### src/rtl/sram_arb_pkg.sv
// sram_arb_pkg
//   Shared types and constants for the SRAM port arbiter: FSM state encoding,
//   requester id type, requester id constants and the round-robin successor
//   helper.
package sram_arb_pkg;

   localparam int NUM_REQ = 3;

   typedef logic [1:0] req_id_t;

   localparam req_id_t ID_BOOT  = 2'd0;  // bootloader write path
   localparam req_id_t ID_FETCH = 2'd1;  // DLX instruction fetch
   localparam req_id_t ID_DATA  = 2'd2;  // debug / data port

   typedef enum logic [1:0] {IDLE, ISSUE, WAIT, DONE} arb_state_t;

   // Next requester id in the rotation 0 -> 1 -> 2 -> 0.
   function automatic req_id_t next_id(input req_id_t id);
      return (id == ID_DATA) ? ID_BOOT : req_id_t'(id + 2'd1);
   endfunction

endpackage

### src/rtl/sram_arb_pick.sv
// sram_arb_pick
//   Combinational winner selection among the eligible requesters.
//   Optional feature macro: SRAM_ARB_RR_EN
//     defined   : round-robin, search starts at the requester after last_winner
//     undefined : fixed priority r0 > r1 > r2, last_winner is ignored
// Ports
//   eligible    in  [NUM_REQ-1:0]  masked request vector
//   last_winner in  req_id_t       previous winner (round-robin pointer)
//   any         out                at least one requester eligible
//   winner      out req_id_t       selected requester (valid when any=1)
module sram_arb_pick
   import sram_arb_pkg::*;
(
   input  logic [NUM_REQ-1:0] eligible,
   input  req_id_t            last_winner,
   output logic               any,
   output req_id_t            winner
);

`ifdef SRAM_ARB_RR_EN
   req_id_t c0, c1, c2;

   assign c0 = next_id(last_winner);
   assign c1 = next_id(c0);
   assign c2 = next_id(c1);

   // Later assignments override earlier ones, so c0 (closest to the
   // pointer) has the highest priority.
   always_comb begin
      any    = |eligible;
      winner = c2;
      if (eligible[c1]) winner = c1;
      if (eligible[c0]) winner = c0;
   end
`else
   logic unused_last;
   assign unused_last = ^last_winner;

   always_comb begin
      any    = |eligible;
      winner = ID_DATA;
      if (eligible[ID_FETCH]) winner = ID_FETCH;
      if (eligible[ID_BOOT])  winner = ID_BOOT;
   end
`endif

endmodule

### src/rtl/sram_port_arbiter.sv
// sram_port_arbiter
//   Shares the single sram_fsm request port among three requesters
//   (r0 bootloader write, r1 instruction fetch, r2 debug/data). One
//   transaction at a time: IDLE -> ISSUE -> WAIT -> DONE -> IDLE.
//   Optional feature macro: SRAM_ARB_RR_EN (round-robin instead of fixed
//   priority; adds a last-winner pointer that resets to r2).
// Ports
//   clk, rst                      clock, synchronous active-high reset
//   boot_mode                     1: only r0 eligible; 0: r1/r2 eligible
//   rN_req/we/addr/wdata          requester command, held until rN_gnt
//   rN_gnt                        one-cycle accept pulse (issue cycle)
//   rN_rvalid                     one-cycle read-data-valid pulse
//   rdata                         shared read-data register
//   busy                          transaction in progress
//   sram_mem_wr_en/rd_en          one-cycle strobes to sram_fsm
//   sram_mem_addr/wr_data         latched command, stable ISSUE..DONE
//   sram_mem_rd_data              read data from sram_fsm
module sram_port_arbiter
   import sram_arb_pkg::*;
#(
   parameter int DATA_WIDTH = 32,
   parameter int ADDR_WIDTH = 20,
   parameter int SRAM_LAT   = 4
) (
   input  logic                  clk,
   input  logic                  rst,
   input  logic                  boot_mode,
   input  logic                  r0_req,
   input  logic                  r0_we,
   input  logic [ADDR_WIDTH-1:0] r0_addr,
   input  logic [DATA_WIDTH-1:0] r0_wdata,
   input  logic                  r1_req,
   input  logic                  r1_we,
   input  logic [ADDR_WIDTH-1:0] r1_addr,
   input  logic [DATA_WIDTH-1:0] r1_wdata,
   input  logic                  r2_req,
   input  logic                  r2_we,
   input  logic [ADDR_WIDTH-1:0] r2_addr,
   input  logic [DATA_WIDTH-1:0] r2_wdata,
   output logic                  r0_gnt,
   output logic                  r1_gnt,
   output logic                  r2_gnt,
   output logic                  r0_rvalid,
   output logic                  r1_rvalid,
   output logic                  r2_rvalid,
   output logic [DATA_WIDTH-1:0] rdata,
   output logic                  busy,
   output logic                  sram_mem_wr_en,
   output logic                  sram_mem_rd_en,
   output logic [ADDR_WIDTH-1:0] sram_mem_addr,
   output logic [DATA_WIDTH-1:0] sram_mem_wr_data,
   input  logic [DATA_WIDTH-1:0] sram_mem_rd_data
);

   localparam int CNT_W = (SRAM_LAT > 1) ? $clog2(SRAM_LAT) : 1;
   localparam logic [CNT_W-1:0] CNT_LOAD = CNT_W'(SRAM_LAT - 1);

   arb_state_t           state;
   logic [CNT_W-1:0]     cnt;
   req_id_t              id_q;
   logic                 we_q;
   logic                 rv_pend;
   logic [NUM_REQ-1:0]   gnt_q, rvalid_q;
   logic [NUM_REQ-1:0]   req_v, eligible;
   logic                 any;
   req_id_t              winner, last_winner;
   logic                 sel_we;
   logic [ADDR_WIDTH-1:0] sel_addr;
   logic [DATA_WIDTH-1:0] sel_wdata;

   assign req_v    = {r2_req, r1_req, r0_req};
   // Boot mode gives r0 the port exclusively; otherwise r0 is locked out.
   assign eligible = boot_mode ? (req_v & 3'b001) : (req_v & 3'b110);

   sram_arb_pick u_pick (
      .eligible    (eligible),
      .last_winner (last_winner),
      .any         (any),
      .winner      (winner)
   );

`ifdef SRAM_ARB_RR_EN
   req_id_t rr_ptr;
   assign last_winner = rr_ptr;
`else
   assign last_winner = ID_DATA;
`endif

   always_comb begin
      sel_we    = r0_we;
      sel_addr  = r0_addr;
      sel_wdata = r0_wdata;
      case (winner)
         ID_FETCH: begin sel_we = r1_we; sel_addr = r1_addr; sel_wdata = r1_wdata; end
         ID_DATA:  begin sel_we = r2_we; sel_addr = r2_addr; sel_wdata = r2_wdata; end
         default:  ;
      endcase
   end

   always_ff @(posedge clk) begin
      if (rst) begin
         state            <= IDLE;
         cnt              <= '0;
         id_q             <= ID_BOOT;
         we_q             <= 1'b0;
         rv_pend          <= 1'b0;
         gnt_q            <= '0;
         rvalid_q         <= '0;
         rdata            <= '0;
         busy             <= 1'b0;
         sram_mem_wr_en   <= 1'b0;
         sram_mem_rd_en   <= 1'b0;
         sram_mem_addr    <= '0;
         sram_mem_wr_data <= '0;
`ifdef SRAM_ARB_RR_EN
         rr_ptr           <= ID_DATA;
`endif
      end else begin
         gnt_q          <= '0;
         sram_mem_wr_en <= 1'b0;
         sram_mem_rd_en <= 1'b0;
         rv_pend        <= 1'b0;
         // rdata was captured on the DONE edge; the owner pulse follows one
         // cycle later. id_q still holds the owner here because a new
         // winner only overwrites it on this same edge.
         rvalid_q       <= rv_pend ? (NUM_REQ'(1) << id_q) : '0;
         case (state)
            IDLE: if (any) begin
               // Strobe and grant are registered so they are high during ISSUE.
               state            <= ISSUE;
               busy             <= 1'b1;
               id_q             <= winner;
               we_q             <= sel_we;
               sram_mem_addr    <= sel_addr;
               sram_mem_wr_data <= sel_wdata;
               gnt_q            <= NUM_REQ'(1) << winner;
               sram_mem_wr_en   <= sel_we;
               sram_mem_rd_en   <= !sel_we;
`ifdef SRAM_ARB_RR_EN
               rr_ptr           <= winner;
`endif
            end
            ISSUE: begin
               cnt   <= CNT_LOAD;
               state <= (SRAM_LAT == 1) ? DONE : WAIT;
            end
            // SRAM_LAT-1 WAIT cycles put DONE exactly SRAM_LAT after ISSUE.
            WAIT: begin
               cnt <= cnt - 1'b1;
               if (cnt == CNT_W'(1)) state <= DONE;
            end
            DONE: begin
               if (!we_q) begin
                  rdata   <= sram_mem_rd_data;
                  rv_pend <= 1'b1;
               end
               state <= IDLE;
               busy  <= 1'b0;
            end
            default: state <= IDLE;
         endcase
      end
   end

   assign {r2_gnt, r1_gnt, r0_gnt}          = gnt_q;
   assign {r2_rvalid, r1_rvalid, r0_rvalid} = rvalid_q;

endmodule

### config.mk
export PLATFORM = ihp-sg13g2
export DESIGN_NAME = sram_port_arbiter
export DESIGN_NICKNAME = d
export VERILOG_FILES = /design/src/rtl/sram_arb_pkg.sv /design/src/rtl/sram_arb_pick.sv /design/src/rtl/sram_port_arbiter.sv
export SDC_FILE = /design/constraint.sdc
export NUM_CORES = 1
export LEC_CHECK = 0
export BUFFER_PORTS_ARGS = -buffer_cell sg13g2_buf_2
export CAP_MARGIN = 5
export CORE_MARGIN = 25
export CORE_UTILIZATION = 35
export CTS_CLUSTER_DIAMETER = 30
export DETAILED_ROUTE_END_ITERATION = 7
export PLACE_DENSITY_LB_ADDON = 0.05
export SLEW_MARGIN = 20
export SYNTH_ARGS = -nofsm -noshare
export SYNTH_HDL_FRONTEND = slang
export SYNTH_SLANG_ARGS = --single-unit
### constraint.sdc
create_clock -name clk -period 3.1 [get_ports clk]
set_clock_uncertainty 0.1 [all_clocks]
set_input_delay 0.62 -clock clk [delete_from_list [all_inputs] [get_ports clk]]
set_output_delay 0.62 -clock clk [all_outputs]
set_load 0.01 [all_outputs]
### ihp-sg13g2_excerpts/config.mk
# Some lines of ihp-sg13g2/config.mk
# The design's config.mk overrides what is set with ?=.
export DONT_USE_CELLS += \
sg13g2_lgcp_1 \
sg13g2_sighold \
sg13g2_slgcp_1 \
sg13g2_dfrbp_2
export CORE_MARGIN ?= 17.5
export PLACE_DENSITY ?= 0.65
export MIN_ROUTING_LAYER    ?= Metal2
export MAX_ROUTING_LAYER    ?= Metal5
### ihp-sg13g2_excerpts/tech.lef
# Some lines of ihp-sg13g2/lef/sg13g2_tech.lef
LAYER Metal2
  TYPE ROUTING ;
  DIRECTION VERTICAL ;
  PITCH 0.48 ;
  WIDTH 0.20 ;
END Metal2
LAYER Metal3
  TYPE ROUTING ;
  DIRECTION HORIZONTAL ;
  PITCH 0.42 ;
  WIDTH 0.20 ;
END Metal3
LAYER Metal4
  TYPE ROUTING ;
  DIRECTION VERTICAL ;
  PITCH 0.48 ;
  WIDTH 0.20 ;
END Metal4
LAYER Metal5
  TYPE ROUTING ;
  DIRECTION HORIZONTAL ;
  PITCH 0.42 ;
  WIDTH 0.20 ;
END Metal5
# Some lines of ihp-sg13g2/lef/sg13g2_stdcell.lef
SITE CoreSite
  CLASS CORE ;
  SIZE 0.48 BY 3.78 ;
END CoreSite
### ihp-sg13g2_excerpts/setRC.tcl
# Some lines of ihp-sg13g2/setRC.tcl
# Resistance in kohm and capacitance in pF, per um of wire. Final timing uses extracted values instead.
set_layer_rc -layer Metal2 -resistance 2.53519E-03 -capacitance 1.69121E-04
set_layer_rc -layer Metal3 -resistance 1.54329E-03 -capacitance 1.82832E-04
set_layer_rc -layer Metal4 -resistance 6.31424E-04 -capacitance 1.66454E-04
set_layer_rc -layer Metal5 -resistance 6.84051E-04 -capacitance 8.57431E-05
set_wire_rc -signal -resistance 2.07259E-03 -capacitance 1.73072E-04
set_wire_rc -clock -resistance 2.48603E-03 -capacitance 1.44812E-04
### ihp-sg13g2_excerpts/cells.lib
/* An excerpt, not the whole library; the values are those that the flow read. It holds, for a
   selection of cell families, the type with the most total area after synthesis (run 1). It also
   covers part of the worst setup path after layout (run 1). Some of that path's arcs have their
   delay table, in full. The other tables are samples, cut to their first index points. Everything
   else is left out. */
/* ihp-sg13g2/lib/sg13g2_stdcell_typ_1p20V_25C.lib */
library (sg13g2_stdcell_typ_1p20V_25C) {
  delay_model : table_lookup;
  capacitive_load_unit (1,pf);
  leakage_power_unit : "1pW";
  time_unit : "1ns";
  voltage_unit : "1V";
  nom_temperature : 25;
  nom_voltage : 1.2;
  operating_conditions (sg13g2_stdcell_typ_1p20V_25C) {
    process : 1;
    temperature : 25;
    voltage : 1.2;
  }
  lu_table_template (TIMING_DELAY_7x7ds1) {
    variable_1 : input_net_transition;
    variable_2 : total_output_net_capacitance;
  }
  power_lut_template (passive_POWER_7x1ds1) {
    variable_1 : input_transition_time;
  }
  cell (sg13g2_buf_2) {
    area : 9.072;
    pin (X) {
      direction : "output";
      function : "A";
      timing () {
        related_pin : "A";
        timing_sense : positive_unate;
        timing_type : combinational;
        cell_fall (TIMING_DELAY_7x7ds1) {
          index_1 ("0.0186, 0.0966, 0.174, 0.3294, 0.6408, 1.263, 2.5074");
          index_2 ("0.001, 0.0468, 0.078, 0.1296, 0.216, 0.36, 0.6");
          values ( \
            "0.0610477, 0.122568, 0.157706, 0.215185, 0.311077, 0.470558, 0.736255", \
            "0.0973287, 0.160149, 0.195372, 0.252816, 0.348678, 0.508213, 0.773823", \
            "0.121182, 0.185907, 0.221283, 0.278717, 0.374545, 0.533945, 0.799671", \
            "0.154834, 0.224317, 0.259635, 0.317004, 0.4127, 0.572011, 0.837483", \
            "0.200369, 0.278554, 0.314848, 0.371552, 0.466412, 0.625818, 0.890958", \
            "0.25536, 0.348347, 0.386094, 0.442896, 0.537948, 0.696205, 0.961124", \
            "0.323575, 0.436744, 0.478766, 0.539276, 0.635419, 0.794093, 1.05872" \
          );
        }
      }
    }
    pin (A) {
      direction : "input";
      capacitance : 0.00261926;
      rise_capacitance : 0.002663;
      fall_capacitance : 0.00257552;
    }
  }
  cell (sg13g2_dfrbpq_1) {
    area : 48.9888;
    cell_leakage_power : 510.516;
    pin (Q) {
      direction : "output";
      function : "IQ";
    }
    pin (CLK) {
      direction : "input";
      capacitance : 0.00276968;
      rise_capacitance : 0.00296935;
      fall_capacitance : 0.00253673;
      internal_power () {
        rise_power (passive_POWER_7x1ds1) {
          index_1 ("0.0186, 0.0966");
          values ( \
            "0.0110468, 0.0106605" \
          );
        }
      }
    }
    pin (D) {
      direction : "input";
      capacitance : 0.00141962;
      rise_capacitance : 0.00140953;
      fall_capacitance : 0.00142972;
    }
    pin (RESET_B) {
      direction : "input";
      capacitance : 0.00508666;
      rise_capacitance : 0.00509659;
      fall_capacitance : 0.00507838;
    }
    ff (IQ,IQN) {
      clear : "RESET_B'";
      clocked_on : "CLK";
      next_state : "D";
    }
  }
  cell (sg13g2_mux2_1) {
    area : 18.144;
    cell_leakage_power : 246.339;
    pin (X) {
      direction : "output";
      function : "(!S*A0)+(S*A1)";
    }
    pin (A0) {
      direction : "input";
      capacitance : 0.00278055;
      rise_capacitance : 0.00282301;
      fall_capacitance : 0.00273808;
    }
    pin (A1) {
      direction : "input";
      capacitance : 0.00288461;
      rise_capacitance : 0.0029269;
      fall_capacitance : 0.00284232;
    }
    pin (S) {
      direction : "input";
      capacitance : 0.00505031;
      rise_capacitance : 0.00509659;
      fall_capacitance : 0.00500403;
    }
  }
  cell (sg13g2_nand2b_2) {
    area : 14.5152;
    pin (Y) {
      direction : "output";
      function : "!(!A_N*B)";
      timing () {
        related_pin : "B";
        timing_sense : negative_unate;
        timing_type : combinational;
        cell_fall (TIMING_DELAY_7x7ds1) {
          index_1 ("0.0186, 0.0966, 0.174, 0.3294, 0.6408, 1.263, 2.5074");
          index_2 ("0.001, 0.0468, 0.078, 0.1296, 0.216, 0.36, 0.6");
          values ( \
            "0.0274965, 0.129096, 0.195818, 0.305778, 0.489816, 0.795967, 1.30659", \
            "0.0485484, 0.170376, 0.237851, 0.348011, 0.532262, 0.838785, 1.34963", \
            "0.0602434, 0.206255, 0.277839, 0.389677, 0.573805, 0.880281, 1.39175", \
            "0.0761152, 0.262702, 0.346226, 0.467526, 0.655995, 0.963397, 1.47363", \
            "0.099079, 0.347005, 0.453088, 0.598841, 0.810331, 1.13004, 1.64208", \
            "0.131598, 0.468002, 0.607383, 0.796731, 1.05601, 1.42521, 1.97253", \
            "0.178514, 0.631787, 0.824381, 1.07649, 1.41881, 1.88333, 2.53376" \
          );
        }
      }
    }
    pin (A_N) {
      direction : "input";
      capacitance : 0.00219968;
      rise_capacitance : 0.00223209;
      fall_capacitance : 0.00216728;
    }
    pin (B) {
      direction : "input";
      capacitance : 0.00561566;
      rise_capacitance : 0.00570838;
      fall_capacitance : 0.00552294;
    }
  }
  cell (sg13g2_o21ai_1) {
    area : 9.072;
    cell_leakage_power : 126.64;
    pin (Y) {
      direction : "output";
      function : "!((A1+A2)*B1)";
      timing () {
        related_pin : "A1";
        timing_sense : negative_unate;
        timing_type : combinational;
        cell_rise (TIMING_DELAY_7x7ds1) {
          index_1 ("0.0186, 0.0966, 0.174, 0.3294, 0.6408, 1.263, 2.5074");
          index_2 ("0.001, 0.0234, 0.039, 0.0648, 0.108, 0.18, 0.3");
          values ( \
            "0.0668415, 0.223627, 0.330984, 0.508018, 0.804765, 1.29807, 2.12143", \
            "0.0953483, 0.256032, 0.363672, 0.540956, 0.837477, 1.33134, 2.15476", \
            "0.113884, 0.283765, 0.391799, 0.569293, 0.86581, 1.36012, 2.18272", \
            "0.14018, 0.334521, 0.447091, 0.626565, 0.923634, 1.41808, 2.24234", \
            "0.177062, 0.419033, 0.545726, 0.737104, 1.04045, 1.5361, 2.35958", \
            "0.230108, 0.545586, 0.69841, 0.92049, 1.25197, 1.76604, 2.59242", \
            "0.311662, 0.729801, 0.929623, 1.20332, 1.59581, 2.17108, 3.04503" \
          );
        }
      }
    }
    pin (A1) {
      direction : "input";
      capacitance : 0.00337155;
      rise_capacitance : 0.00346418;
      fall_capacitance : 0.00327892;
    }
    pin (A2) {
      direction : "input";
      capacitance : 0.0033406;
      rise_capacitance : 0.00352754;
      fall_capacitance : 0.00315366;
    }
    pin (B1) {
      direction : "input";
      capacitance : 0.00320963;
      rise_capacitance : 0.00329962;
      fall_capacitance : 0.00311964;
    }
  }
}
Yosys cells after proc, flatten, opt, wreduce, memory -nomap -nowiden:

Index checks and enable logic that the tools add are counted.
Widths: inputs -> output; s select.

* add/sub/neg operators: 1
* reductions and logical operators: 12
* eq/ne operators: 8
* shifts and indexed selects: 2
* bitwise operators: 5
* mux-type cells: 13

Operator list (number)
* $pmux 32 s2: 1
* $pmux 20 s2: 1
* $mux 2: 4
* $pmux 2 s4: 1
* $reduce_and 2->1: 4
* $eq 2x1->1 const B: 3
* $eq 2x2->1 const B: 3
* $reduce_or 3->1: 2
* $shl 1x2->3 const A: 2
* $not 1->1: 5
* $ne 2x2->1 const B: 2
* $pmux 1 s2: 2
* $pmux 2 s2: 1
* $reduce_bool 2->1: 2
* $reduce_or 2->1: 2
* $mux 3: 1
* $logic_not 2->1: 1
* $mux 1: 2
* $sub 2x1->2 const B: 1
* $logic_not 1->1: 1

* input port bits: 197
* bits in registers: 101
* word-level logic and storage cells: 54

Depth between registers and ports, before layout:

Gate-level depths: netlist (run 1).

* depth after elaboration: 6
* depth in mapped cells: 7
* mapped depth without buffers: 4

Cells and area by module:

From an unflattened synthesis (run 1), not the netlist that was laid out.

* cell total of the unflattened synthesis: 610
* area, all modules: 10919.0 um^2

By module, submodules not included
* sram_port_arbiter: area an instance 10890.0 um^2, times used 1, cells an instance 607, seq. area each 4947.9 um^2
* sram_arb_pick: area an instance 29.0 um^2, times used 1, cells an instance 3, seq. area each 0.0 um^2

Least setup slack after synthesis (run 1):

No wires, ideal clock.

* path type: input to register
* start point: input port boot_mode
* end point: register sram_mem_addr[10]
* arrival: 1249 ps
* cell stages on the path: 7
* setup slack: 1624 ps
* buffers on the path: 3
* path through: buf_16 -> nor2b_2 -> nor4_2 -> nand2b_2 -> buf_8 -> buf_16 -> o21ai_1

* cells in the longest elaborated chain, start to end: 5

Ends and longest elaborated chain
* from (decl): RTL line sram_port_arbiter.sv:27 `input logic boot_mode,`
* $mux 3 (*): RTL line sram_port_arbiter.sv:73 `assign eligible = boot_mode ? (req_v & 3'b001) : (req_v & 3'b110);`
* $mux 2: RTL line sram_arb_pick.sv:42 `if (eligible[ID_FETCH]) winner = ID_FETCH;`
* $mux 2: RTL line sram_arb_pick.sv:43 `if (eligible[ID_BOOT]) winner = ID_BOOT;`
* $eq 2x2->1 or $eq 2x1->1 (tied branches): RTL line sram_port_arbiter.sv:93 `case (winner)`
* $pmux 20 s2: RTL line sram_port_arbiter.sv:93
* to (signal assigned): RTL line sram_port_arbiter.sv:134 `sram_mem_addr <= sel_addr;`
* to (decl): RTL line sram_port_arbiter.sv:50 `output logic [ADDR_WIDTH-1:0] sram_mem_addr,`

Every way passes the cells marked *; elsewhere a longest branch is shown, timed or not.
A chain may end at the register's enable or synchronous reset.

Worst setup path in the final report (run 1):

* start point: input port boot_mode
* end point: register sram_mem_addr[11]

Same word-level chain as after synthesis.

Cells and area after synthesis (run 1), for the excerpt's cell types:

Instances and area
* dfrbpq_1: number 101, area of all instances 4947.9 um^2
* mux2_1: number 55, area of all instances 997.9 um^2
* o21ai_1: number 106, area of all instances 961.6 um^2
* buf_2: number 13, area of all instances 117.9 um^2
* nand2b_2: number 1, area of all instances 14.5 um^2
* other types (24): number 401, area of all instances 3933.6 um^2
* all cells: number 677, area of all instances 10973.5 um^2

Cell delays on the worst setup path of the routed design (run 1):

With extracted wires. A load is pins plus wire; the timer also models wire resistance, so a delay can differ from the table's value at that load.

* path type: input to register
* input arrival: 0.6200 ns

Arcs
* buf_2: pins A to X, transitions rise to rise, input wire delay 0.0001 ns, input transition 0.0002 ns, fanout 6, output load 0.0291 pF, arc delay 0.0896 ns, arrival at the output 0.7096 ns
* buf_1: pins A to X, transitions rise to rise, input wire delay 0.0009 ns, input transition 0.0680 ns, fanout 8, output load 0.0408 pF, arc delay 0.1847 ns, arrival at the output 0.8953 ns
* nor3_2: pins B to Y, transitions rise to fall, input wire delay 0.0003 ns, input transition 0.1713 ns, fanout 3, output load 0.0136 pF, arc delay 0.0931 ns, arrival at the output 0.9887 ns
* nor4_2: pins C to Y, transitions fall to rise, input wire delay 0.0001 ns, input transition 0.0595 ns, fanout 3, output load 0.0136 pF, arc delay 0.1797 ns, arrival at the output 1.1685 ns
* nand2b_2: pins B to Y, transitions rise to fall, input wire delay 0.0001 ns, input transition 0.1719 ns, fanout 7, output load 0.0332 pF, arc delay 0.1617 ns, arrival at the output 1.3302 ns
* buf_2: pins A to X, transitions fall to fall, input wire delay 0.0002 ns, input transition 0.1359 ns, fanout 8, output load 0.0388 pF, arc delay 0.1614 ns, arrival at the output 1.4918 ns
* buf_1: pins A to X, transitions fall to fall, input wire delay 0.0012 ns, input transition 0.0739 ns, fanout 5, output load 0.0190 pF, arc delay 0.1211 ns, arrival at the output 1.6140 ns
* buf_1: pins A to X, transitions fall to fall, input wire delay 0.0002 ns, input transition 0.0676 ns, fanout 8, output load 0.0372 pF, arc delay 0.1599 ns, arrival at the output 1.7741 ns
* o21ai_1: pins A1 to Y, transitions fall to rise, input wire delay 0.0004 ns, input transition 0.1206 ns, fanout 1, output load 0.0018 pF, arc delay 0.1070 ns, arrival at the output 1.8814 ns

* arrival: 1.8814 ns
* data required time: 3.1671 ns
* setup slack: 1.2857 ns

==> results of run 1 <==
-- cells by family after synthesis --
group / synth area share
AND/OR/NAND/NOR: 0.255
multiplexers: 0.0909
flip-flops: 0.451
AO/OA/AOI/OAI: 0.120
XOR/XNOR: 0.00265
buffers and inverters: 0.0799
other: 0.000661
-- registers in the layout, summed over array words and instances (netlist names) --
register / cells
we_q: 1
sram_mem_addr: 20
busy: 1
state: 2
sram_mem_wr_data: 32
sram_mem_wr_en: 1
gnt_q: 3
id_q: 2
cnt: 2
rv_pend: 1
rdata: 32
sram_mem_rd_en: 1
rvalid_q: 3
-- per-layer routing --
layer	vias to the layer above	part of all wire	wire length, um	GRT usage
Metal2	2461	0.52	15600	0.176
Metal5	-	0	0	0
Metal1	3180	-	-	-
Metal3	30	0.47	14300	0.132
Metal4	0	0.0093	282	0
-- worst max-delay path: stages --
cell and delay (ps):
buf_2 90, buf_1 180, nor3_2 90, nor4_2 180, nand2b_2 160, buf_2 160, buf_1 120, buf_1 160
o21ai_1 110
-- cell type report --
class | count | area share
Clock buffer | 17 | 0.0503
Clock inverter | 11 | 0.00402
Inverter | 4 | 0.00171
Multi-Input combinational cell | 509 | 0.345
Sequential cell | 101 | 0.332
Tie cell | 101 | 0.0493
Timing Repair Buffer | 372 | 0.217
-- cells in the mapped netlist --
library cell	number
a22oi_1	1
nand2b_2	1
nor2b_1	1
buf_4	7
inv_1	2
nor4_1	3
nand2b_1	54
tiehi	1
nor3_1	6
inv_2	2
a21oi_1	36
a221oi_1	1
nor4_2	1
nor2b_2	1
o21ai_1	106
or4_1	1
buf_16	6
buf_8	6
nand2_1	121
buf_2	13
mux2_1	55
nor3_2	2
buf_1	30
nand3_1	53
dfrbpq_1	101
or2_1	1
nand3b_1	54
nor2_1	9
xnor2_1	2
-- through the flow --
step	worst slack [ps]	instance area, sq um	hold slack [ps]
floorplan	1620	11700	161
global placement	961	14100	184
detailed placement	936	14100	185
CTS	1240	14900	194
global route	1120	14900	207
finish	1290	14900	194
-- final timing paths --
check                           cells past startpoint           endpoint  slack, ps
worst max-delay path                                9  sram_mem_addr[11]       1290
worst min-delay path                                2  sram_mem_addr[13]        190
worst max register to register                      6          rdata[27]       1620
worst min register to register                      2  sram_mem_addr[13]        190
-- report_power, final --
group	internal, mW	total [mW]	switching, mW
clock network	0.783	1.18	0.394
registers	1.92	1.97	0.0436
logic	0.258	0.543	0.285
total	2.96	3.69	0.723
==> results.sh, run 1 <==
export IMPL_status="finished, violations left"
export IMPL_violations="max-fanout violations"
export IMPL_synth_avg_cell_area_sq_um=16.2
export IMPL_num_io_pins=290
export IMPL_startpoint="boot_mode"
export IMPL_max_cap_violations=0
export IMPL_power_density_mw_per_mm2=248
export IMPL_tns_ps=0
export IMPL_max_freq_ghz=0.551
export IMPL_worstPathRequired_ps=3170
export IMPL_synth_warning_count=1
export IMPL_first_pass_iters=4
export IMPL_synth_area_leader_cell="dfrbpq_1"
export IMPL_cts_hold_buf=0
export IMPL_wl_per_cell_um=27.1
export IMPL_clk_pin_slew_ps=30
export IMPL_start_kind="primary input"
export IMPL_fillers=1902
export IMPL_placement_rows=46
export IMPL_worstSkewPairLatency_ps=300
export IMPL_htreeDepth=4
export IMPL_final_hold_viol_count=0
export IMPL_coreArea_sq_mm=0.0306
export IMPL_synthCells=677
export IMPL_via_per_inst=5.09
export IMPL_port_buffer_count=289
export IMPL_ys_seq_area_frac=0.451
export IMPL_cts_resized=0
export IMPL_die_y_um=227
export IMPL_grt_usage=0.0762
export IMPL_final_cells=1115
export IMPL_start_util=0.358
export IMPL_gp_congestion=0.583
export IMPL_total_power_mw=3.69
export IMPL_area_growth_pct=35.6
export IMPL_finalNetCount=1303
export IMPL_min_period_ps=1810
export IMPL_grt_overflow=0
export IMPL_final_antenna_net_count=0
export IMPL_synth_seq_cells=101
export IMPL_ys_types=29
export IMPL_cts_buffers=17
export IMPL_dpl_cell_count=1087
export IMPL_routed_via_count=5671
export IMPL_drc=0
export IMPL_drv_slew=0
export IMPL_worstPathArrival_ps=1880
export IMPL_first_iter_violations=205
export IMPL_cts_root_buf="buf_8"
export IMPL_cts_setup_buffers=0
export IMPL_grt_max_degree=17
export IMPL_relSlewSlack=0.873
export IMPL_holdCritStartpoint="sram_mem_addr[13]"
export IMPL_antenna_found_initial=0
export IMPL_n_antenna_cell=0
export IMPL_fp_dieW_um=227
export IMPL_fanout_violations=1
export IMPL_grt_pass1_wl_mm=43.6
export IMPL_final_cell_mix="290 x buf_2, 121 x nand2_1, 106 x o21ai_1, 101 x dfrbpq_1, 101 x tiehi"
export IMPL_min_path_type="reg -> reg"
export IMPL_ys_top_cells_by_area="dfrbpq_1 45%, mux2_1 9.1%, o21ai_1 8.8%"
export IMPL_r2r_start="state[1]"
export IMPL_rsz0062_at_grt="no"
export IMPL_setup_violations=0
export IMPL_tightest_slew_ps=318
export IMPL_critical_path_class="in -> reg"
export IMPL_place_hpwl_mm=25.9
export IMPL_layout_drive_gt1_share=0.282
export IMPL_cts_tree="done"
export IMPL_cts_sinks=101
export IMPL_grt_pass1_vias=6127
export IMPL_drt_wl_total_mm=30.2
export IMPL_synth_top_area_share=0.451
export IMPL_multi_input_area_sq_mm=0.00514
export IMPL_peakVddDrop_uv=5950
export IMPL_seq_area_sq_mm=0.00495
export IMPL_period_share=0.585
export IMPL_fin_util=0.486
export IMPL_cts_buffer_depth=2
export IMPL_leakage_nw=1050
export IMPL_layout_commonest_cell="buf_2"
export IMPL_dieArea_sq_mm=0.0516
export IMPL_end_kind="register"
export IMPL_syn_cell_area_sq_mm=0.0110
export IMPL_well_tap_count=0
export IMPL_worstPathMaxFanout=8
Power figures use the tool's default switching activity.
==> run 2: changes to the inputs <==
Clock period 3.1 ns to 1.6 ns, I/O delays scaled along.
==> run 2 against run 1 <==
  * The run still ends with max-fanout violations unresolved
  * Worst setup slack worse by 950 ps
  * First-iteration DRC count increased by 18%
  * Combinational power is 99% higher
  * Final cell count is 1.3% higher
==> results.sh, run 2 (synthesized netlist as in run 1, its figures left out) <==
export IMPL_fp_dieW_um=227
export IMPL_cts_hold_buf=0
export IMPL_wl_per_cell_um=26.7
export IMPL_drt_wl_total_mm=30.2
export IMPL_cts_setup_buffers=0
export IMPL_fanout_violations=1
export IMPL_relSlewSlack=0.883
export IMPL_setup_violations=0
export IMPL_peakVddDrop_uv=11500
export IMPL_coreArea_sq_mm=0.0306
export IMPL_seq_area_sq_mm=0.00495
export IMPL_crit_path_cell_trace="inv_2 > nor3_2 > buf_1 > nand2_1 > a21oi_1"
export IMPL_tightest_slew_ps=294
export IMPL_drv_slew=0
export IMPL_dieArea_sq_mm=0.0516
export IMPL_period_share=0.791
export IMPL_max_stage_delay_ps=270
export IMPL_area_growth_pct=37.3
export IMPL_num_io_pins=290
export IMPL_finalNetCount=1318
export IMPL_grt_pass1_vias=6044
export IMPL_status="finished, violations left"
export IMPL_via_per_inst=4.98
export IMPL_power_density_mw_per_mm2=477
export IMPL_min_path_type="in -> reg"
export IMPL_grt_pass1_wl_mm=43.6
export IMPL_critical_path_class="reg -> reg"
export IMPL_tns_ps=0
export IMPL_antenna_found_initial=0
export IMPL_violations="max-fanout violations"
export IMPL_cts_resized=0
export IMPL_n_antenna_cell=0
export IMPL_first_iter_violations=241
export IMPL_start_util=0.358
export IMPL_layout_drive_gt1_share=0.294
export IMPL_crit_family="simple AND/OR/NAND/NOR gates"
export IMPL_clk_pin_slew_ps=30
export IMPL_final_cell_mix="303 x buf_2, 121 x nand2_1, 106 x o21ai_1, 101 x dfrbpq_1, 101 x tiehi"
export IMPL_place_hpwl_mm=25.7
export IMPL_cts_buffers=17
export IMPL_cts_buffer_depth=2
export IMPL_drc=0
export IMPL_fillers=1867
export IMPL_multi_input_area_sq_mm=0.00514
export IMPL_max_cap_violations=0
export IMPL_well_tap_count=0
export IMPL_first_pass_iters=4
export IMPL_max_freq_ghz=0.790
export IMPL_final_antenna_net_count=0
export IMPL_routed_via_count=5629
export IMPL_cts_root_buf="buf_8"
export IMPL_port_buffer_count=289
export IMPL_leakage_nw=1050
export IMPL_grt_usage=0.0767
export IMPL_worstSkewPairLatency_ps=300
export IMPL_rsz0062_at_grt="no"
export IMPL_gp_congestion=0.591
export IMPL_worstPathMaxFanout=8
export IMPL_cp_slowest_cell="dfrbpq_1"
export IMPL_placement_rows=46
export IMPL_min_period_ps=1270
export IMPL_final_hold_viol_count=0
export IMPL_top_regs="rdata (32), sram_mem_wr_data (32), sram_mem_addr (20)"
export IMPL_crit_buf_inv=2
export IMPL_cts_sinks=101
export IMPL_layout_commonest_cell="buf_2"
export IMPL_cts_tree="done"
export IMPL_worstPathRequired_ps=1670
export IMPL_die_y_um=227
export IMPL_grt_overflow=0
export IMPL_grt_max_degree=17
export IMPL_total_power_mw=7.18
export IMPL_htreeDepth=4
export IMPL_end_kind="register"
export IMPL_start_kind="register"
export IMPL_worstPathArrival_ps=1340
[run 2: routing by layer]
layer	share of wire	wire length, um	global-route usage	up-vias
Metal5	0	0	0	-
Metal4	0.0065	195	0	0
Metal3	0.47	14200	0.129	29
Metal2	0.52	15800	0.183	2392
Metal1	-	-	-	3208
[run 2: worst register-to-register path, stage by stage (launching register included)]
cell      delay, ps
dfrbpq_1        270
inv_2           100
nor3_2          270
buf_1           230
nand2_1          90
a21oi_1          80
[run 2: area by class of cell]
type                       count  area share
clock buffer                  17      0.0498
clock inverter                11     0.00398
inverter                       4     0.00169
multi-input combinational    509       0.341
sequential                   101       0.329
tie                          101      0.0487
timing repair buffer         387       0.226
[run 2: worst paths after layout]
check | from | endpoint | slack [ps] | depth (start not counted)
max | state[1] | rdata[6] | 330 | 5
min | sram_mem_rd_data[4] | rdata[4] | 80 | 3
max reg2reg | state[1] | rdata[6] | 330 | 5
min reg2reg | id_q[1] | rvalid_q[0] | 190 | 1
[run 2: per-stage QoR]
step / instances / hold WS [ps] / utilization / setup slack, ps / area [sq um]
final: 1130 / 84.5 / 0.492 / 335 / 15100
after CTS: 1130 / 60.4 / 0.492 / 301 / 15100
after global placement: 1102 / 184 / 0.465 / 136 / 14300
after detailed placement: 1102 / 184 / 0.465 / 129 / 14300
after floorplan: 777 / 161 / - / 424 / 11700
after global routing: 1130 / 55.0 / 0.492 / 189 / 15100
[run 2: report_power, final]
part           switching, mW  total [mW]  internal (mW)
registers             0.0891        3.82           3.73
clock network          0.770        2.29           1.52
logic                  0.554        1.08          0.525
total                   1.41        7.18           5.77
==> run 3: changes to the inputs <==
Settings changed: ABC_AREA set to 1.
Clock period 1.6 ns to 1.05 ns, I/O delays scaled along.
==> run 3 against run 2 <==
  * Largest cell class is now registers
  * First-iteration DRC count shrank 5.0%
  * Combinational power grew to 3.1 times the previous value
  * Final cell count grew 18%
  * The flow still finishes with violations (max-fanout violations)
  * Critical path depth grew 4
  * Hold slack lost 61 ps
  * Sequential share of layout area shrank 2.7 points
  * Non-clock buffer count grew 36
  * Utilization grew 4.7 points
  * Flip-flop and latch count is the same
  * Synthesized cell count grew 23%
==> results.sh, run 3 <==
export IMPL_p_int_mw=10.2
export IMPL_ys_seq_area_frac=0.457
export IMPL_first_pass_iters=4
export IMPL_ys_types=20
export IMPL_min_path_type="in -> reg"
export IMPL_multi_input_area_sq_mm=0.00479
export IMPL_route_metal4_wl_um=472
export IMPL_dpl_cell_count=1274
export IMPL_power_density_mw_per_mm2=805
export IMPL_die_y_um=226
export IMPL_dieArea_sq_mm=0.0510
export IMPL_fillers=1865
export IMPL_metal2_usage=0.195
export IMPL_end_kind="register"
export IMPL_grt_usage=0.0829
export IMPL_switchingPower_mw=3.03
export IMPL_start_kind="register"
export IMPL_critical_path_class="reg -> reg"
export IMPL_start_util=0.356
export IMPL_fp_dieW_um=226
export IMPL_gp_congestion=0.596
export IMPL_gr_usage_metal3=0.140
export IMPL_violations="max-fanout violations"
export IMPL_synth_most_common_cell="nand2_1"
export IMPL_place_hpwl_mm=26.7
export IMPL_layout_commonest_cell="buf_2"
export IMPL_first_iter_violations=229
export IMPL_cts_tree="done"
export IMPL_grt_overflow=0
export IMPL_max_cap_violations=0
export IMPL_leakage_nw=978
export IMPL_drv_slew=0
export IMPL_routed_via_count=6262
export IMPL_num_io_pins=290
export IMPL_relSlewSlack=0.925
export IMPL_coreArea_sq_mm=0.0305
export IMPL_via_per_inst=4.70
export IMPL_synth_area_leader_cell="dfrbpq_1"
export IMPL_area_growth_pct=51.4
export IMPL_setup_violations=0
export IMPL_syn_cell_area_sq_mm=0.0108
export IMPL_cts_buffers=17
export IMPL_metal3_length_mm=15.1
export IMPL_final_cell_mix="308 x buf_2, 249 x nand2_1, 106 x inv_1, 104 x nor2b_1, 101 x tiehi"
export IMPL_drt_wl_total_mm=32.2
export IMPL_drc=0
export IMPL_grt_pass1_wl_mm=46.7
export IMPL_synth_ff_type="dfrbpq_1"
export IMPL_p_seq_frac=0.478
export IMPL_worstPathRequired_ps=1140
export IMPL_clk_pin_slew_ps=30
export IMPL_peakVddDrop_uv=38600
export IMPL_period_share=0.948
export IMPL_synth_top_area_share=0.457
export IMPL_p_clk_frac=0.267
export IMPL_holdCritStartpoint="sram_mem_rd_data[21]"
export IMPL_ys_top_cells_by_area="dfrbpq_1 46%, nand2_1 18%, nor2b_1 8.9%"
export IMPL_grt_pass1_vias=6573
export IMPL_tns_ps=0
export IMPL_synth_warning_count=1
export IMPL_n_antenna_cell=0
export IMPL_wl_metal2_mm=16.7
export IMPL_max_freq_ghz=1.00
export IMPL_htreeDepth=4
export IMPL_tightest_slew_ps=189
export IMPL_final_antenna_net_count=0
export IMPL_grt_max_degree=17
export IMPL_fin_util=0.538
export IMPL_synthCells=836
export IMPL_seq_area_sq_mm=0.00495
export IMPL_antenna_found_initial=0
export IMPL_startpoint="state[0]"
export IMPL_final_cells=1333
export IMPL_final_hold_viol_count=0
export IMPL_layout_drive_gt1_share=0.311
export IMPL_cts_root_buf="buf_8"
export IMPL_cts_sinks=101
export IMPL_rsz0062_at_grt="yes"
export IMPL_whs_ps=23.7
export IMPL_finalNetCount=1521
export IMPL_wl_per_cell_um=24.2
export IMPL_status="finished, violations left"
export IMPL_synthTopCellsByCount="274 x nand2_1, 106 x nor2b_1, 101 x dfrbpq_1"
export IMPL_worstPathArrival_ps=1090
export IMPL_synth_avg_cell_area_sq_um=13.0
export IMPL_use_metal4=0.00205
export IMPL_r2r_start="state[0]"
export IMPL_switching_share=0.229
export IMPL_well_tap_count=0
export IMPL_worstSkewPairLatency_ps=310
export IMPL_placement_rows=46
export IMPL_fanout_violations=1
export IMPL_synth_seq_cells=101
export IMPL_worstPathMaxFanout=8
export IMPL_top_regs="rdata (32), sram_mem_wr_data (32), sram_mem_addr (20)"
export IMPL_busiest_layer="Metal2"
export IMPL_port_buffer_count=289
export IMPL_min_period_ps=995
export IMPL_cts_buffer_depth=2
export IMPL_p_comb_frac=0.255
run 3: changes by cell type in the layout (fill, tap and decap cells not counted), sizes merged, moves of 3 or more:
cell	delta
nand2	+157
nor2b	+104
inv	+95
o21ai	-74
mux2	-55
nand2b	-55
nor2	+55
nand3b	-54
dlygate4sd3	+25
buf	+11
nor3	-5
nand3	+3
run 3: worst paths after layout:
| check | end | slack, ps | depth (start not counted) |
|---|---|---|---|
| worst max-delay path | sram_mem_addr[4] | 50 | 9 |
| worst min-delay path | rdata[21] | 20 | 3 |
| worst max register to register | sram_mem_addr[4] | 50 | 9 |
| worst min register to register | rvalid_q[2] | 180 | 2 |
run 3: cells by family after synthesis:
group | after synthesis | share of synthesized area
other | 1 | 0.000670
AND/OR/NAND/NOR | 511 | 0.374
flip-flops | 101 | 0.457
buffers and inverters | 153 | 0.110
AO/OA/AOI/OAI | 69 | 0.0578
XOR/XNOR | 1 | 0.00134
run 3: critical path: stages (launching register included):
cell and delay [ps]:
dfrbpq_2 190, inv_2 40, nand2_2 70, inv_2 40, nand2_2 70, buf_1 130, buf_8 110, nand2_1 30
nand2_1 40, nor2b_1 60
run 3: power by group through the flow:
stage,registers (mW),clock network (mW),logic [mW]
2_1_floorplan,6.45,0,1.62
3_3_place_gp,6.34,0,3.15
3_5_place_dp,6.36,0,3.15
4_1_cts,6.31,3.63,3.24
5_1_grt,6.35,3.78,3.75
6_report,6.31,3.53,3.36
run 3: metal layers:
metal,vias to the layer above,share of wire
Metal1,3502,-
Metal2,2710,0.52
Metal3,50,0.47
Metal4,0,0.015
Metal5,-,0
run 3: area by class of cell:
class | instances | area share
multi-input combinational | 581 | 0.292
timing repair buffer | 423 | 0.278
inverter | 99 | 0.0335
clock buffer | 17 | 0.0457
tie | 101 | 0.0447
clock inverter | 11 | 0.00365
sequential | 101 | 0.302
run 3: through the flow:
step	instance area [sq um]	worst slack (ps)	total power [mW]
2_1_floorplan	11600	-5.16	8.08
3_3_place_gp	14900	-254	9.49
3_5_place_dp	14900	-263	9.50
4_1_cts	16100	3.34	13.2
5_1_grt	16400	-70.2	13.9
6_report	16400	55.0	13.2
run 3: repair_timing:
action | 4_1_cts | 5_1_grt
hold buffers | 22 | 3
gates resized for setup | 2 | 38
pin swaps | 1 | 3
setup endpoints to repair | 45 | 83
hold endpoints to repair | 22 | 2
setup buffers | 0 | 7
